## src/rtl/mem_loader.sv

```systemverilog
// rtl/mem_loader.sv - byte-stream to 32-bit word memory loader with core halt
module mem_loader #(
    parameter int ADDR_W = 11,
    parameter int CNT_W  = 12
) (
    input  logic              clk_i,
    input  logic              rst_n_i,
    input  logic              start_i,
    input  logic              abort_i,
    input  logic [ADDR_W-1:0] base_addr_i,
    input  logic [CNT_W-1:0]  word_count_i,
    input  logic [7:0]        rx_data_i,
    input  logic              rx_valid_i,
    output logic              rx_ready_o,
    output logic [ADDR_W-1:0] mem_address_o,
    output logic [31:0]       mem_Datain1_o,
    output logic [31:0]       mem_Datain2_o,
    output logic              mem_Wr_o,
    output logic              cpu_halt_o,
    output logic              busy_o,
    output logic              done_o
);

    typedef enum logic [2:0] {
        S_IDLE,
        S_HALT,
        S_COLLECT,
        S_WRITE,
        S_DONE
    } state_t;

    state_t             state_q, state_d;
    logic [ADDR_W-1:0]  addr_q, addr_d;
    logic [CNT_W-1:0]   remain_q, remain_d;
    logic [31:0]        data_q, data_d;
    logic [1:0]         idx_q, idx_d;

    always_ff @(posedge clk_i or negedge rst_n_i) begin
        if (!rst_n_i) begin
            state_q  <= S_IDLE;
            addr_q   <= '0;
            remain_q <= '0;
            data_q   <= '0;
            idx_q    <= '0;
        end else begin
            state_q  <= state_d;
            addr_q   <= addr_d;
            remain_q <= remain_d;
            data_q   <= data_d;
            idx_q    <= idx_d;
        end
    end

    always_comb begin
        state_d    = state_q;
        addr_d     = addr_q;
        remain_d   = remain_q;
        data_d     = data_q;
        idx_d      = idx_q;
        rx_ready_o = 1'b0;
        mem_Wr_o   = 1'b1;
        done_o     = 1'b0;
        case (state_q)
            S_IDLE: begin
                if (start_i) begin
                    addr_d   = base_addr_i;
                    remain_d = word_count_i;
                    idx_d    = '0;
                    state_d  = S_HALT;
                end
            end
            S_HALT: begin
                state_d = (remain_q == '0) ? S_DONE : S_COLLECT;
            end
            S_COLLECT: begin
                rx_ready_o = 1'b1;
                if (rx_valid_i) begin
                    data_d[{idx_q, 3'b000} +: 8] = rx_data_i;
                    idx_d = idx_q + 2'd1;
                    if (idx_q == 2'd3) begin
                        state_d = S_WRITE;
                    end
                end
            end
            S_WRITE: begin
                mem_Wr_o = 1'b0;
                remain_d = remain_q - 1'b1;
                addr_d   = addr_q + 1'b1;
                state_d  = (remain_q == CNT_W'(1)) ? S_DONE : S_COLLECT;
            end
            S_DONE: begin
                done_o  = 1'b1;
                state_d = S_IDLE;
            end
            default: begin
                state_d = S_IDLE;
            end
        endcase
        // Abort overrides everything: no strobe, no pulse, no byte consumed.
        if (state_q != S_IDLE && abort_i) begin
            state_d    = S_IDLE;
            addr_d     = addr_q;
            remain_d   = remain_q;
            data_d     = data_q;
            idx_d      = '0;
            rx_ready_o = 1'b0;
            mem_Wr_o   = 1'b1;
            done_o     = 1'b0;
        end
    end

    assign mem_address_o = addr_q;
    assign mem_Datain1_o = data_q;
    assign mem_Datain2_o = '0;
    assign busy_o        = (state_q != S_IDLE);
    assign cpu_halt_o    = (state_q != S_IDLE);

endmodule

```

## config.mk

```make
export PLATFORM = asap7
export DESIGN_NAME = mem_loader
export DESIGN_NICKNAME = d
export VERILOG_FILES = /design/src/rtl/mem_loader.sv
export SDC_FILE = /design/constraint.sdc
export NUM_CORES = 1
export LEC_CHECK = 0
export BUFFER_PORTS_ARGS = -buffer_cell BUFx2_ASAP7_75t_R
export CAP_MARGIN = 20
export CELL_PAD_IN_SITES_DETAIL_PLACEMENT = 0
export CELL_PAD_IN_SITES_GLOBAL_PLACEMENT = 1
export CORE_AREA = 1 1 12.4 12.6
export CORNER = WC
export CTS_CLUSTER_SIZE = 25
export DETAILED_ROUTE_END_ITERATION = 8
export DIE_AREA = 0 0 13.4 13.6
export HOLD_SLACK_MARGIN = 10.0
export PLACE_DENSITY = 0.87
export RECOVER_POWER = 25
export SYNTH_ARGS = -nofsm -noshare
export SYNTH_HDL_FRONTEND = slang
export SYNTH_SLANG_ARGS = --single-unit
```

## constraint.sdc

```tcl
# times in ps, capacitances in fF
create_clock -name clk_i -period 490 [get_ports clk_i]
set_clock_uncertainty 20 [all_clocks]
set_input_delay 49 -clock clk_i [delete_from_list [all_inputs] [get_ports clk_i]]
set_output_delay 49 -clock clk_i [all_outputs]
set_load 0.5 [all_outputs]
```

==> metrics.txt <==
Initial Utilization=0.413; GRT Util Overall=0.0796; Area Overhead vs Synth=26.0%; Worst-path clk slew=33 ps; Clock Path Buffers=2; Gate Count Post-Synth=390; RSZ-0062 raised after global routing=no; Netlist cell types=35; Hold Path Class=input pin to flop; Setup Crit Path Kind=flop to primary output; vias per inst=6.27; Max-Cap Viols=0; I/O pin cnt=116; Mean Syn Cell Area=0.136 um^2; Net Switching=0.000141 W; CP Data Required Time=421 ps; Core ar.=129 um^2; # nets final=623; Syn. warnings=1; TritonCTS clock tree=built; final wirelength=1150 um; CP top delay family=buffers and inverters; Rows=42; critical path startpoint category=flop; Int Pwr=0.000274 W; Final Hold Fails=0; fillcell total=657; drt drc=0; IO Port Bufs=83; WL per Instance=1.70 um; Die ar.=182 um^2; sequential area share after synthesis=0.429; Setup crit end kind=primary output; Most used DFF post-synth=DFFASRHQNx1; diode count=0; fin crit period=462 ps; H-tree depth=3; HPWL after detailed placement=838 um; synth top area cells=DFFASRHQNx1, OA21x2, BUFx2, NAND2x1, INVx1; Seq pwr share=0.450; crit-path max cell delay=114 ps; share of cells above drive strength 1=0.389; Synth top area share=0.429; Setup TNS=0 ps; Worst Path Buf+Inv=3; Lkg Pwr=612 nW; final setup vio count=0; max-slew violation count=0; via count=4,238; worst path cell trace=BUFx2, INVx1, AND4x2, BUFx2; first-pass GRT wire length=1870 um; die width=13.4 um; global route total overflow=0; Top cell by count, worst path=BUFx2; Max-slew headroom=0.168; Routed Antenna Nets=0; die height=13.6 um; Crit Path Max Fanout=12; maximum vdd drop=1720 uV; Cell Pwr Density=6210 nW/um^2; Detailed Routing Iterations Pass 1=2; Slowest-stage cell, CP=DFFASRHQNx1; Min Hold Slack=16.5 ps; CTS sink cnt=60; Comb power frac=0.350; GP Congestion=0.532; Seq cells post-synth=60; Synth Cell Area=53.1 um^2; 1st-iter DRT viols=64; largest net degree at the start of global routing=40; Num CTS Buffers=9; clk root buf=BUFx4; Switching Share=0.339; Clk Latency, worst-skew pair=92 ps; cell accounting for the most synthesized area=DFFASRHQNx1; outcome=complete, no violations; clock share of power=0.200; Worst-Margin Slew=266 ps; Peak Freq=2160 MHz; final cycle utilization of the critical path=0.944; Async SR Flop Fraction=1.00; number of global-route vias before repair=4,045; CP arrival=393 ps
worst min-delay path, stage by stage:
cell,delay (ps)
BUFx2,23
BUFx2,27
AOI21x1,11
AO21x1,23
AOI22x1,17
layout by cell type, fill, tap and decap left out, types with 3 or more instances in the layout:
cell,count
AND4x1,10
AND5x1,5
OR4x1,5
OAI21x1,7
DFFASRHQNx1,60
AND3x1,15
BUFx4,9
INVx4,4
OR3x1,9
OR5x1,6
AOI21x1,8
AO22x1,15
AOI22x1,6
OA211x2,3
OA21x2,41
NAND2x1,37
AO21x1,17
OAI22x1,5
NOR2x1,3
INVx1,57
OR2x2,3
BUFx3,6
TIEHIx1,60
TIELOx1,32
BUFx2,153
per-stage QoR:
stage | instances | total power, W | util | cell area [um^2] | setup WS, ps
6_report | 676 | 0.000415 | 0.520 | 66.8 | 27.7
2_1_floorplan | 480 | 0.000287 | - | 57.0 | 41.9
3_5_place_dp | 602 | 0.000329 | 0.475 | 61.0 | 53.6
3_3_place_gp | 602 | 0.000326 | 0.475 | 61.0 | 62.8
5_1_grt | 676 | 0.000432 | 0.520 | 66.8 | 12.9
4_1_cts | 672 | 0.000416 | 0.518 | 66.7 | 6.64
flip-flops by register name, indices dropped and copies added, names as in the netlist:
signal / cells
mem_address_o: 11
state_q: 3
mem_Datain1_o: 32
remain_q: 12
idx_q: 2
final cells by class:
class	count	area [um^2]	share of cell area
Clock buffer	11	1.20	0.0179
Tie cell	92	4.02	0.0602
Timing Repair Buffer	159	11.8	0.176
Inverter	57	2.49	0.0373
Multi-Input combinational cell	208	21.8	0.326
Sequential cell	60	22.7	0.340
Tap cell	84	2.45	0.0366
Clock inverter	5	0.423	0.00632
cells in the mapped netlist (all sizes together), types with 7 or more instances:
| cell | n |
|---|---|
| BUF | 63 |
| AO21 | 17 |
| OR4 | 7 |
| DFFASRHQN | 60 |
| AOI21 | 8 |
| AO22 | 15 |
| AND4 | 11 |
| OAI21 | 7 |
| AND3 | 15 |
| INV | 57 |
| OA21 | 41 |
| NAND2 | 38 |
| OR3 | 9 |
power by group through the flow:
stage | Clock, W | Sequential, W | Combinational, W
2_1_floorplan | 0 | 0.000182 | 0.000105
3_3_place_gp | 0 | 0.000189 | 0.000137
3_5_place_dp | 0 | 0.000190 | 0.000139
4_1_cts | 0.0000842 | 0.000187 | 0.000145
5_1_grt | 0.0000880 | 0.000189 | 0.000155
6_report | 0.0000831 | 0.000187 | 0.000145
timing repair:
action                                  in CTS  in global routing
endpoints found under the setup margin       2                  1
hold buffers                                53                  3
setup buffers                                1                  1
pin swaps                                    0                  0
hold endpoints to repair                    97                  3
routing by layer:
metal  global-route usage  wire length [um]
M7                      0                 0
M6                      0                 0
M5                 0.0264                54
M4                 0.0380               136
M3                  0.153               542
M2                  0.174               418
path summary, 6_finish.rpt:
| path | cells after the start | start | endpoint | slack (ps) |
|---|---|---|---|---|
| min in group asynchronous | 5 | rst_n_i | mem_Datain1_o[22] | 52 |
| hold / removal | 5 | word_count_i[7] | remain_q[7] | 16 |
| max in group asynchronous | 5 | rst_n_i | remain_q[7] | 299 |
| setup reg to reg | 5 | state_q[0] | remain_q[6] | 41 |
| setup / recovery | 4 | state_q[2] | done_o | 28 |
| hold reg to reg | 1 | remain_q[10] | remain_q[10] | 66 |
logic make-up (layout without fill, tap and decap cells):
kind of cell              after synthesis  in the layout  synth area share
xor gates and xnor gates                1              1           0.00302
and+or+nand+nor                       101            101             0.184
other                                   2             92           0.00165
buffers and inverters                 120            232             0.160
AOI/OAI and AO/OA                     106            106             0.224
DFF                                    60             60             0.429
No activity file was read; power rests on OpenSTA's default activity.
